[src/rtl/bcd_7seg_scanner.sv]
// bcd_7seg_scanner
//   Time-multiplexed driver for a 4-digit common-anode 7-segment display.
//   One digit is selected at a time for DIGIT_PERIOD cycles. The first GUARD
//   cycles of each slot keep every anode off so the previous digit's segments
//   never ghost onto the next one. The input digits and masks are captured
//   once per frame, at the end of the digit-3 slot, so a value that changes
//   mid-scan is never shown half-old/half-new.
//
// Build option:
//   LEADING_ZERO_BLANK_EN - when defined, leading zero digits (3..1) are
//   suppressed. Digit 0 always shows. When undefined, only blank_in blanks.
//
// Parameters:
//   DIGIT_PERIOD  cycles per digit slot (>= GUARD+2)
//   GUARD         dark cycles at the start of each slot (< DIGIT_PERIOD)
//   CNT_WIDTH     slot counter width, must hold DIGIT_PERIOD-1
//
// Ports:
//   clk         system clock
//   clr         asynchronous active-high reset
//   en          scan enable; low = display dark, scan held at digit 0
//   bcd_in[k]   BCD digit k, k=0 is the rightmost digit
//   dp_in       per-digit decimal point request, active-high
//   blank_in    per-digit force-dark, active-high
//   an          anode selects, active-low, an[0] = rightmost digit
//   seg         segments {g,f,e,d,c,b,a}, active-low
//   dp          decimal point segment, active-low
//   frame_tick  one-cycle pulse as the scan wraps from digit 3 to digit 0

module bcd_7seg_scanner #(
  parameter int DIGIT_PERIOD = 100000,
  parameter int GUARD        = 1000,
  parameter int CNT_WIDTH    = 17
) (
  input  logic       clk,
  input  logic       clr,
  input  logic       en,
  input  logic [3:0] bcd_in [3:0],
  input  logic [3:0] dp_in,
  input  logic [3:0] blank_in,
  output logic [3:0] an,
  output logic [6:0] seg,
  output logic       dp,
  output logic       frame_tick
);

  localparam logic [CNT_WIDTH-1:0] CNT_LAST  = CNT_WIDTH'(DIGIT_PERIOD - 1);
  localparam logic [CNT_WIDTH-1:0] CNT_GUARD = CNT_WIDTH'(GUARD);

  localparam logic [6:0] SEG_OFF  = 7'h7F;
  localparam logic [3:0] AN_OFF   = 4'hF;

  // Active-low {g,f,e,d,c,b,a}; anything above 9 renders as a dash.
  function automatic logic [6:0] decode(input logic [3:0] v);
    logic [6:0] s;
    case (v)
      4'd0:    s = 7'h40;
      4'd1:    s = 7'h79;
      4'd2:    s = 7'h24;
      4'd3:    s = 7'h30;
      4'd4:    s = 7'h19;
      4'd5:    s = 7'h12;
      4'd6:    s = 7'h02;
      4'd7:    s = 7'h78;
      4'd8:    s = 7'h00;
      4'd9:    s = 7'h10;
      default: s = 7'h3F;
    endcase
    return s;
  endfunction

  // ---------------------------------------------------------------------------
  // Scan state
  // ---------------------------------------------------------------------------
  logic [CNT_WIDTH-1:0] r_cnt;
  logic [1:0]           r_idx;

  // Per-frame snapshot of the inputs; the pins only ever see these.
  logic [3:0][3:0]      r_snap_bcd;
  logic [3:0]           r_snap_dp;
  logic [3:0]           r_snap_blank;

  logic                 w_slot_end;
  logic                 w_frame_end;
  logic                 w_guard;
  logic                 w_snap_load;
  logic [3:0][6:0]      w_dec;
  logic [3:0]           w_blank;

  assign w_slot_end  = (r_cnt == CNT_LAST);
  assign w_frame_end = en && w_slot_end && (r_idx == 2'd3);
  assign w_guard     = (r_cnt < CNT_GUARD);
  // While disabled the snapshot tracks the inputs every cycle, so the first
  // frame after re-enable shows live data rather than whatever was frozen.
  assign w_snap_load = !en || w_frame_end;

  always_ff @(posedge clk or posedge clr) begin
    if (clr) begin
      r_cnt <= '0;
      r_idx <= '0;
    end else if (!en) begin
      r_cnt <= '0;
      r_idx <= '0;
    end else if (w_slot_end) begin
      r_cnt <= '0;
      r_idx <= r_idx + 2'd1;
    end else begin
      r_cnt <= r_cnt + 1'b1;
    end
  end

  always_ff @(posedge clk or posedge clr) begin
    if (clr) begin
      r_snap_bcd   <= '0;
      r_snap_dp    <= '0;
      r_snap_blank <= '0;
    end else if (w_snap_load) begin
      for (int k = 0; k < 4; k++) r_snap_bcd[k] <= bcd_in[k];
      r_snap_dp    <= dp_in;
      r_snap_blank <= blank_in;
    end
  end

  // ---------------------------------------------------------------------------
  // Per-digit decode and blanking, selected by r_idx at the output stage
  // ---------------------------------------------------------------------------
  for (genvar k = 0; k < 4; k++) begin : g_dec
    assign w_dec[k] = decode(r_snap_bcd[k]);
  end

`ifdef LEADING_ZERO_BLANK_EN
  // A digit is a leading zero when it and every digit above it are zero.
  // Digit 0 is never suppressed so a value of zero still shows "0".
  logic [3:0] w_lead_zero;
  assign w_lead_zero[3] = (r_snap_bcd[3] == 4'd0);
  assign w_lead_zero[2] = w_lead_zero[3] && (r_snap_bcd[2] == 4'd0);
  assign w_lead_zero[1] = w_lead_zero[2] && (r_snap_bcd[1] == 4'd0);
  assign w_lead_zero[0] = 1'b0;
  assign w_blank        = r_snap_blank | w_lead_zero;
`else
  assign w_blank        = r_snap_blank;
`endif

  // ---------------------------------------------------------------------------
  // Registered pin stage: one cycle behind the scan state.
  // A blanked digit still gets its anode so every slot has identical timing.
  // ---------------------------------------------------------------------------
  always_ff @(posedge clk or posedge clr) begin
    if (clr) begin
      an         <= AN_OFF;
      seg        <= SEG_OFF;
      dp         <= 1'b1;
      frame_tick <= 1'b0;
    end else begin
      frame_tick <= w_frame_end;
      if (!en || w_guard) begin
        an  <= AN_OFF;
        seg <= SEG_OFF;
        dp  <= 1'b1;
      end else begin
        an <= ~(4'b0001 << r_idx);
        if (w_blank[r_idx]) begin
          seg <= SEG_OFF;
          dp  <= 1'b1;
        end else begin
          seg <= w_dec[r_idx];
          dp  <= ~r_snap_dp[r_idx];
        end
      end
    end
  end

endmodule
[config.mk]
export PLATFORM = ihp-sg13g2
export DESIGN_NAME = bcd_7seg_scanner
export DESIGN_NICKNAME = d
export VERILOG_FILES = /design/src/rtl/bcd_7seg_scanner.sv
export SDC_FILE = /design/constraint.sdc
export NUM_CORES = 1
export LEC_CHECK = 0
export BUFFER_PORTS_ARGS = -buffer_cell sg13g2_buf_2
export CAP_MARGIN = 20
export CORE_ASPECT_RATIO = 0.8
export CORE_UTILIZATION = 53
export CTS_BUF_LIST = sg13g2_buf_8
export CTS_CLUSTER_SIZE = 8
export DETAILED_ROUTE_END_ITERATION = 7
export GPL_TIMING_DRIVEN = 1
export PLACE_DENSITY = 0.79
export SLEW_MARGIN = 5
export SYNTH_ARGS = -nofsm -noshare
export SYNTH_HDL_FRONTEND = slang
export SYNTH_SLANG_ARGS = --single-unit
[constraint.sdc]
create_clock -name clk -period 1.34 [get_ports clk]
set_clock_uncertainty 0.05 [all_clocks]
set_input_delay 0.067 -clock clk [delete_from_list [all_inputs] [get_ports clk]]
set_output_delay 0.067 -clock clk [all_outputs]
set_load 0.01 [all_outputs]
==> results_dict.tcl, run 1 <==
set metrics [dict create \
    outcome "complete, no violations" \
    path_max_fanout 3 \
    pin_count 40 \
    gp_routability_congestion 0.4893 \
    antenna_found_initial 0 \
    ys_seq_elements 56 \
    grt_max_degree 9 \
    clk_pin_slew_worst_paths_ns 0.04 \
    cts_hold_buf 0 \
    layout_min_cycle_time_ns 1.327 \
    r2r-start "r_cnt[11]$_DFF_PP0_" \
    fp.dieH_um 124.8 \
    synthFlopType "dfrbpq_1" \
    synth_top_area_cell "dfrbpq_1" \
    rr_worst_depth 7 \
    dp_cells 375 \
    slew-limit-headroom 0.9035 \
    design.die.area_mm2 0.01837 \
    path_cells "or4_2 -> nor4_2 -> nand2_2 -> o21ai_1 -> buf_2 -> buf_2 -> mux2_1" \
    wire_per_inst_um 22.69 \
    cts_tree "done" \
    cts_buffer_depth 2 \
    start_util 0.5492 \
    drc 0 \
    final_area_mm2 0.006276 \
    min_from "bcd_in[9]" \
    synth_area_per_cell_um2 17.98 \
    arrival_ns 1.33 \
    grt_overflow 0 \
    power_frac_comb 0.076 \
    dr.pass1.iters 4 \
    syn_area_mm2 0.005340 \
    num_tap_cells 0 \
    crit_slowest_cell "or4_2" \
    cts_num_sinks 56 \
    num_rows 23 \
    place_worst_setup_slack_ns -0.04247 \
    start_kind "flop" \
    post_synth_num_cell_types 32 \
    hold_violations 0 \
    h-tree-depth 3 \
    crit_type "flop to flop" \
    setup_violations 0 \
    track_usage 0.07006 \
    clockPowerShare 0.256 \
    hold_depth 2 \
    drv_fanout 0 \
    tightest_slew_ns 0.2421 \
    slew_viol_final 0 \
    worst_slack_ns 0.01328 \
    slowest_delay_ns 0.26 \
    power.switching_w 0.0005950 \
    crit_required_ns 1.34 \
    core_mm2 0.009723 \
    dp_hpwl_mm 6.929 \
    ant_nets 0 \
    synth_seq_area_share 0.5138 \
    first_global_vias 2541 \
    die_w_um 147.2 \
    routed_wl_mm 8.938 \
    vias_per_cell 5.992 \
    end_kind "flop" \
    finalNonFillerCells 394 \
    synth_warnings 1 \
    rsz0062_at_grt "yes" \
    synth_fp_nets 324 \
    hold_class "input port to flop" \
    nNetsFinal 416 \
    synthCells 297 \
    grt_first_pass_wirelength_mm 14.82 \
    cts-root-buf "buf_8" \
    nFillCells 491 \
    power.leakage_nw 248.6 \
    antenna_cells 0 \
    period_share 0.9901 \
    powerDensity_mw_per_mm2 571.4 \
    clk_latency_ns 0.18 \
    cts_buffers 9 \
    drv_cap 0 \
    detailed_place.area_mm2 0.005931 \
    max_freq_mhz 753.7 \
    r2r_slack_ns 0.01 \
    p_seq_frac 0.668 \
    crit_family "simple AND/OR/NAND/NOR gates" \
    synth_top_area_share 0.5138 \
    fin_total_pwr_w 0.003586 \
    num_vias 2361 \
    synthTopCellsByArea "dfrbpq_1, mux2_1, nor2_1, xnor2_1, a21oi_1" \
    numPortBuffers 39 \
    rr_endpoint "r_snap_blank[3]$_DFFE_PP0P_" \
    switching_share 0.1659 \
    path_buf_inv 2 \
    drt-initial-drc-count 124 \
    p_int_w 0.002991 \
    drive_gt1_frac 0.1853 \
    hold_path_end "r_snap_bcd[9]$_DFFE_PP0P_" \
    ir_worst_vdd_mv 6.108 \
    cpMostUsedCell "buf_2" \
    syn_to_final_growth_pct 17.53 \
]
## Yosys cell counts (all sizes together), types with 2 or more instances
| cell | instances |
|---|---|
| mux2 | 25 |
| xnor2 | 12 |
| or2 | 3 |
| a221oi | 2 |
| nand2 | 14 |
| a22oi | 5 |
| nand4 | 2 |
| nand3 | 11 |
| or4 | 2 |
| nor2 | 35 |
| inv | 22 |
| nand2b | 12 |
| nor2b | 10 |
| nor4 | 10 |
| o21ai | 15 |
| a21o | 4 |
| nor3 | 9 |
| a21oi | 15 |
| xor2 | 9 |
| and2 | 7 |
| dfrbpq | 56 |
| and4 | 2 |
| buf | 11 |
## worst register-to-register path, stage by stage (launching register included)
cell	delay, ns
dfrbpq_1	0.18
or4_2	0.26
nor4_2	0.13
nand2_2	0.07
o21ai_1	0.13
buf_2	0.13
buf_2	0.09
mux2_1	0.16
## registers in the layout, summed over array words and instances (netlist names)
register / count
dp: 1
r_snap_bcd: 16
r_snap_blank: 4
r_cnt: 17
an: 4
r_snap_dp: 4
r_idx: 2
seg: 7
frame_tick: 1
## final cells by class
class / instances / area [µm²] / share of cell area
clock buffers: 9 / 212.3 / 0.03382
multi-input cells: 208 / 2332 / 0.3715
flip-flops and latches: 56 / 2751 / 0.4383
clock inverters: 7 / 38.10 / 0.006071
inverters: 22 / 119.8 / 0.01908
repair buffers: 92 / 823.7 / 0.1313
## what timing repair did
action                                  CTS  global route
endpoints found under the setup margin   22            33
pin swaps                                 2             4
setup buffers                             2             1
resized for setup                         2            10
endpoints found under the hold margin     0             0
## cells in the final DEF, fill, tap and decap left out
cell type and n:
and4_1 2, or2_1 3, buf_2 46, a21oi_1 15
or4_2 1, and3_1 1, nor2_1 35, nor4_2 6
mux2_1 25, mux4_1 1, xor2_1 9, xnor2_1 12
dfrbpq_2 4, or4_1 1, nor4_1 4, and2_1 7
nand2_1 12, dfrbpq_1 52, a221oi_1 2, or3_1 1
nand4_1 2, buf_1 41, o21ai_1 15, buf_4 1
nor2b_1 10, nand3_1 11, a21o_1 4, nand2_2 2
a22oi_1 5, nand3b_1 1, nand2b_1 12, buf_8 13
nor3_1 9, inv_1 29
## how the worst max path moves through the flow
| stage | start | to | slack, ns | cells after the start |
|---|---|---|---|---|
| 2_1_floorplan | r_cnt[1]$_DFF_PP0_ | r_snap_bcd[13]$_DFFE_PP0P_ | -0.04 | 7 |
| 3_3_place_gp | r_cnt[11]$_DFF_PP0_ | r_snap_blank[2]$_DFFE_PP0P_ | -0.003 | 7 |
| 3_5_place_dp | r_cnt[11]$_DFF_PP0_ | r_snap_blank[2]$_DFFE_PP0P_ | -0.04 | 7 |
| 6_report | r_cnt[11]$_DFF_PP0_ | r_snap_blank[3]$_DFFE_PP0P_ | 0.01 | 7 |
| 4_1_cts | r_cnt[11]$_DFF_PP0_ | r_snap_bcd[14]$_DFFE_PP0P_ | 0.002 | 7 |
| 5_1_grt | r_cnt[11]$_DFF_PP0_ | r_snap_blank[1]$_DFFE_PP0P_ | -0.09 | 7 |
## routing by layer
| metal | vias to the layer above | wire length [µm] | global-route usage |
|---|---|---|---|
| Metal1 | 1248 | - | - |
| Metal2 | 1059 | 4556 | 0.1659 |
| Metal3 | 47 | 4179 | 0.1186 |
| Metal4 | 7 | 179 | 0.001004 |
| Metal5 | - | 22 | 0 |
## through the flow
stage,util,hold slack [ns],TNS (ns)
floorplan,-,0.1035,-0.8735
global placement,0.6100,0.2051,-0.01191
detailed placement,0.6100,0.2061,-0.2765
CTS,0.6376,0.01666,0
global route,0.6455,0.01311,-1.738
finish,0.6455,0.02558,0
## power groups by stage
stage	Sequential, W	Combinational [W]	Clock, W
after floorplan	0.00239	0.000201	0
after global placement	0.00241	0.000254	0
after detailed placement	0.00241	0.000262	0
after CTS	0.00239	0.000266	0.000932
after global routing	0.00240	0.000298	0.00100
final	0.00239	0.000273	0.000919
## kinds of logic after synthesis
logic type             Yosys count  share of synthesized area
AND/OR/NAND/NOR                120                     0.2032
flip-flops                      56                     0.5138
AO/OA/AOI/OAI                   41                    0.07608
buffers and inverters           33                    0.05777
multiplexers                    26                    0.09209
XOR/XNOR                        21                    0.05709
Note: power is estimated with default switching activity, not from simulation.
==> inputs of run 2 (changes only) <==
- ABC_AREA: not set -> 1
==> run 2 against run 1 <==
  * The flow now finishes with violations (setup timing)
  * Fmax shrank 4.6%
  * Utilization grew 5.1 points
  * Final area shrank 0.35%
  * Synthesized area shrank 6.4%
  * Worst setup slack lost 0.063 ns
  * Critical path depth grew 3
  * Hold slack lost 0.016 ns
  * Sequential share of layout area grew 0.18 points
  * Power grew 5.0%
  * Flip-flop and latch count is the same
  * Critical path type unchanged
  * Largest power group unchanged
==> results_dict.tcl, run 2 <==
set metrics [dict create \
    num_tap_cells 0 \
    crit_required_ns 1.35 \
    power.leakage_nw 213.3 \
    hold_class "input port to flop" \
    routed_wl_mm 9.462 \
    synthFlopType "dfrbpq_1" \
    design.die.area_mm2 0.01750 \
    synth_seq_area_share 0.5488 \
    first_global_vias 2489 \
    max_freq_mhz 719.4 \
    dp_hpwl_mm 6.993 \
    track_usage 0.07212 \
    rsz0062_at_grt "yes" \
    synth_warnings 1 \
    cts_buffers 9 \
    grt_max_degree 9 \
    slew_viol_final 0 \
    dr.pass1.iters 4 \
    drv_cap 0 \
    fin_total_pwr_w 0.003765 \
    power_frac_comb 0.115 \
    violations "setup timing" \
    h-tree-depth 3 \
    synth_fp_nets 350 \
    p_seq_frac 0.653 \
    start_util 0.5566 \
    hold_slack_ns 0.009821 \
    clockPowerShare 0.231 \
    reg_top3 "r_cnt x17, r_snap_bcd x16, seg x7" \
    syn_to_final_growth_pct 25.12 \
    synth.most_common_cell "inv_1" \
    switching_share 0.1856 \
    clk_pin_slew_worst_paths_ns 0.03 \
    start_kind "flop" \
    nNetsFinal 445 \
    power.switching_w 0.0006988 \
    antenna_cells 0 \
    p_int_w 0.003066 \
    cts_buffer_depth 2 \
    synthTopCellsByCount "inv_1, dfrbpq_1, nor2_1, a21oi_1, nor3_1" \
    hold_depth 3 \
    rr_endpoint "r_snap_dp[1]$_DFFE_PP0P_" \
    rr_worst_depth 10 \
    arrival_ns 1.40 \
    drive_gt1_frac 0.2596 \
    syn_area_mm2 0.004999 \
    min_from "bcd_in[3]" \
    fin_setup_tns_ns -0.4412 \
    end_kind "flop" \
    synthTopCellsByArea "dfrbpq_1, nor2_1, a21oi_1, inv_1, nor3_1" \
    ant_nets 0 \
    cts_num_sinks 56 \
    setup_violations 15 \
    layout_min_cycle_time_ns 1.390 \
    finalNonFillerCells 416 \
    vias_per_cell 6.183 \
    clk_latency_ns 0.18 \
    gp_routability_congestion 0.4975 \
    most-common-layout-cells "inv_1, dfrbpq_1, buf_2, a21oi_1, buf_1" \
    critPathLaunch "r_cnt[1]$_DFF_PP0_" \
    grt_overflow 0 \
    worst_slack_ns -0.05002 \
    ys_seq_elements 56 \
    drc 0 \
    powerDensity_mw_per_mm2 602.0 \
    post_synth_num_cell_types 23 \
    cts_tree "done" \
    metal3_length_mm 4.472 \
    fp.dieH_um 121.9 \
    synthCells 323 \
    hold_path_end "r_snap_bcd[3]$_DFFE_PP0P_" \
    slew-limit-headroom 0.8946 \
    path_max_fanout 8 \
    num_rows 22 \
    synth_area_per_cell_um2 15.48 \
    largest_reg_flops 17 \
    crit_type "flop to flop" \
    hold_violations 0 \
    routed-wl-metal4_um 444 \
    drt-initial-drc-count 137 \
    grt_first_pass_wirelength_mm 14.10 \
    core_mm2 0.008981 \
    period_share 1.037 \
    outcome "finished with violations" \
    cts-root-buf "buf_8" \
    drv_fanout 0 \
    num_vias 2572 \
    die_w_um 143.6 \
    r2r-start "r_cnt[1]$_DFF_PP0_" \
    r2r_slack_ns -0.05 \
    dp_cells 391 \
    metal2_length_mm 4.525 \
    wire_per_inst_um 22.75 \
    largest_register "r_cnt" \
    synth_top_area_share 0.5488 \
    synth_top_area_cell "dfrbpq_1" \
    fin_util 0.6964 \
    pin_count 40 \
    antenna_found_initial 0 \
    ir_worst_vdd_mv 5.488 \
    numPortBuffers 39 \
    tightest_slew_ns 0.2643 \
]
-- run 2: layout make-up --
cell class,instances,area [µm²]
Multi-Input combinational cell,202,1985
Timing Repair Buffer,90,968.9
Inverter,59,335.7
Clock buffer,9,212.3
Fill cell,411,2727
Sequential cell,56,2752
-- run 2: how the worst max path moves through the flow --
stage	to	slack, ns
floorplan	r_cnt[16]$_DFF_PP0_	-0.005
global placement	r_idx[1]$_DFFE_PP0P_	0.04
detailed placement	r_snap_bcd[4]$_DFFE_PP0P_	-0.06
CTS	r_snap_dp[1]$_DFFE_PP0P_	0.00006
global route	r_cnt[16]$_DFF_PP0_	-0.19
finish	r_snap_dp[1]$_DFFE_PP0P_	-0.05
-- run 2: through the flow --
| stage | instance area, µm² | setup slack, ns |
|---|---|---|
| after global placement | 5581 | 0.03756 |
| after CTS | 5826 | 0.00006484 |
| final | 6254 | -0.05002 |
| after global routing | 6254 | -0.1852 |
| after floorplan | 4999 | -0.005406 |
| after detailed placement | 5581 | -0.05612 |
-- run 2: what timing repair did --
item / in CTS / in global routing
pin swaps: 1 / 7
setup buffers: 2 / 16
gates resized for setup: 6 / 51
hold buffers: 0 / 5
hold endpoints to repair: 0 / 5
setup endpoints to repair: 26 / 37
-- run 2: kinds of logic after synthesis --
logic type | share of synthesized area
buffers and inverters | 0.07477
and+or+nand+nor | 0.2327
muxes | 0.03267
AOI/OAI and AO/OA | 0.1111
DFF | 0.5488
-- run 2: worst max-delay path: stages, from the launching register on --
cell and delay [ns]:
dfrbpq_2 0.19, nand2_2 0.06, nor3_2 0.11, inv_2 0.06, nor3_2 0.10, nand4_1 0.19, nand2_2 0.07, o21ai_1 0.10
buf_8 0.13, buf_16 0.09, mux2_1 0.13
-- run 2: per-layer routing --
metal / GRT usage / vias up / part of all wire
Metal5: 0 / - / 0.0020
Metal4: 0 / 2 / 0.047
Metal3: 0.1323 / 99 / 0.47
Metal2: 0.1587 / 1162 / 0.48
Metal1: - / 1309 / -
-- run 2: power by group through the flow --
stage / Sequential, W / Clock (W) / Combinational, W
floorplan: 0.00246 / 0 / 0.000250
global placement: 0.00247 / 0 / 0.000351
detailed placement: 0.00248 / 0 / 0.000363
CTS: 0.00246 / 0.000888 / 0.000366
global route: 0.00247 / 0.000942 / 0.000478
finish: 0.00246 / 0.000870 / 0.000435
==> inputs of run 3 (changes only) <==
- CORE_UTILIZATION: 53 -> 30
- PLACE_DENSITY: 0.79 -> not set
==> run 3 against run 2 <==
  * Register-to-register slack about the same
  * Clock power up 1%
  * The run still ends with setup timing unresolved
  * Fmax down 0.40%
  * Sequential share of layout area down 0.13 points
  * Highest routed layer unchanged
  * Global-route usage down 2.2 points
  * Largest power group unchanged
==> results_dict.tcl, run 3 (synthesis results as in run 2) <==
set metrics [dict create \
    outcome "finished with violations" \
    violations "setup timing" \
    num_rows 30 \
    cts_num_sinks 56 \
    grt_most_used_layer "Metal2" \
    ir_worst_vdd_mv 3.509 \
    p_seq_frac 0.653 \
    drive_gt1_frac 0.2290 \
    path_max_fanout 6 \
    most-common-layout-cells "dfrbpq_1, inv_1, buf_2, buf_1, a21oi_1" \
    slew-limit-headroom 0.9143 \
    largest_register "r_cnt" \
    rr_worst_depth 11 \
    fp.dieH_um 150.5 \
    drv_fanout 0 \
    start_kind "flop" \
    core_mm2 0.01633 \
    dr.pass1.iters 4 \
    end_kind "flop" \
    metal2_usage 0.1143 \
    grt_max_degree 9 \
    fin_util 0.3833 \
    hold_violations 0 \
    cts_tree "done" \
    largest_reg_flops 17 \
    start_util 0.3061 \
    wire_per_inst_um 22.58 \
    nFillCells 1061 \
    p_int_w 0.003055 \
    numPortBuffers 39 \
    num_vias 2494 \
    hold_class "input port to flop" \
    ant_nets 0 \
    layout_min_cycle_time_ns 1.396 \
    antenna_cells 0 \
    hold_depth 3 \
    cts_buffer_depth 2 \
    die_w_um 179.3 \
    power.leakage_nw 656.0 \
    setup_violations 24 \
    rsz0062_at_grt "yes" \
    num_tap_cells 0 \
    nNetsFinal 457 \
    cts-root-buf "buf_8" \
    design.die.area_mm2 0.02698 \
    max_freq_mhz 716.5 \
    path_cells "nand2_2 -> nor3_2 -> inv_2 -> nor3_2 -> nand4_1 -> buf_1 -> nand2_2 -> o21ai_1 -> buf_4 -> buf_8 -> mux2_1" \
    path_buf_inv 4 \
    fin_setup_tns_ns -0.6524 \
    antenna_found_initial 0 \
    syn_to_final_growth_pct 25.23 \
    arrival_ns 1.41 \
    power_frac_comb 0.112 \
    clk_latency_ns 0.18 \
    vias_per_cell 5.827 \
    switching_share 0.1858 \
    drv_cap 0 \
    period_share 1.042 \
    r2r_slack_ns -0.06 \
    clockPowerShare 0.235 \
    r2r-start "r_cnt[1]$_DFF_PP0_" \
    worst_slack_ns -0.05561 \
    tightest_slew_ns 0.2148 \
    grt_overflow 0 \
    track_usage 0.04975 \
    powerDensity_mw_per_mm2 599.5 \
    finalNonFillerCells 428 \
    metal4_usage 0 \
    final_common_cell "dfrbpq_1" \
    crit_family "simple AND/OR/NAND/NOR gates" \
    drc 0 \
    final_area_mm2 0.006260 \
    grt_first_pass_wirelength_mm 15.00 \
    power.switching_w 0.0006973 \
    dp_cells 394 \
    critPathLaunch "r_cnt[1]$_DFF_PP0_" \
    crit_slowest_cell "dfrbpq_2" \
    h-tree-depth 3 \
    clk_pin_slew_worst_paths_ns 0.03 \
    pin_count 40 \
    crit_type "flop to flop" \
    rr_endpoint "r_snap_blank[1]$_DFFE_PP0P_" \
    reg_top3 "r_cnt x17, r_snap_bcd x16, seg x7" \
    slew_viol_final 0 \
    grt_use_metal3 0.08723 \
    crit_required_ns 1.35 \
    gp_routability_congestion 0.5026 \
    dp_hpwl_mm 7.482 \
    place_worst_setup_slack_ns -0.08154 \
    cts_buffers 9 \
    min_from "bcd_in[0]" \
    detailed_place.area_mm2 0.005623 \
    first_global_vias 2580 \
    slowest_delay_ns 0.19 \
    routed_wl_mm 9.663 \
    drt-initial-drc-count 93 \
    hold_path_end "r_snap_bcd[0]$_DFFE_PP0P_" \
]
[run 3: cell count changes in the layout (fill, tap and decap cells not counted), moves of 3 or more]
| cell | before | now |
|---|---|---|
| dfrbpq_2 | 5 | 2 |
| buf_1 | 32 | 43 |
| a21oi_2 | 3 | 0 |
| buf_8 | 11 | 14 |
| buf_16 | 4 | 0 |
| dfrbpq_1 | 51 | 54 |
| nor2_1 | 30 | 35 |
| nor2_2 | 18 | 13 |
| a21oi_1 | 33 | 36 |
[run 3: power groups by stage]
stage	clock network, W	logic [W]	registers, W
after floorplan	0	0.000250	0.00246
after global placement	0	0.000370	0.00247
after detailed placement	0	0.000377	0.00247
after CTS	0.000909	0.000397	0.00245
after global routing	0.000975	0.000464	0.00246
final	0.000881	0.000420	0.00245
[run 3: repair_timing]
action,4_1_cts,5_1_grt
setup endpoints to repair,27,37
hold buffers,5,2
endpoints found under the hold margin,5,2
cloned,0,0
pin swaps,1,4
gates resized for setup,10,30
setup buffers,14,5
[run 3: area by class of cell]
type                       instances  area, µm²  area share
timing repair buffer             102      981.6      0.1568
sequential                        56       2747      0.4388
clock buffer                       9      212.3     0.03391
inverter                          59      332.0     0.05304
multi-input combinational        202       1987      0.3174
[run 3: worst max-delay path by stage]
| stage | endpoint | slack [ns] | cells past startpoint |
|---|---|---|---|
| after floorplan | r_cnt[16]$_DFF_PP0_ | -0.005 | 9 |
| after global placement | r_snap_bcd[9]$_DFFE_PP0P_ | -0.007 | 11 |
| after detailed placement | r_snap_bcd[10]$_DFFE_PP0P_ | -0.08 | 11 |
| after CTS | r_cnt[16]$_DFF_PP0_ | -0.04 | 9 |
| after global routing | r_snap_bcd[7]$_DFFE_PP0P_ | -0.15 | 11 |
| final | r_snap_blank[1]$_DFFE_PP0P_ | -0.06 | 11 |
[run 3: per-stage QoR]
stage,total power (W),hold slack [ns]
4_1_cts,0.003756,0.0001101
3_5_place_dp,0.002847,0.1935
3_3_place_gp,0.002837,0.1971
6_report,0.003753,0.009904
2_1_floorplan,0.002705,0.1201
5_1_grt,0.003904,0.002681
[run 3: per-layer routing]
| layer | wire [µm] | up-vias |
|---|---|---|
| Metal5 | 9 | - |
| Metal4 | 164 | 4 |
| Metal3 | 4697 | 57 |
| Metal2 | 4792 | 1094 |
| Metal1 | - | 1339 |
[run 3: worst register-to-register path, stage delays in order (launching register included)]
cell and delay [ns]:
dfrbpq_2 0.19, nand2_2 0.06, nor3_2 0.14, inv_2 0.06
nor3_2 0.07, nand4_1 0.15, buf_1 0.11, nand2_2 0.03
o21ai_1 0.08, buf_4 0.13, buf_8 0.09, mux2_1 0.13
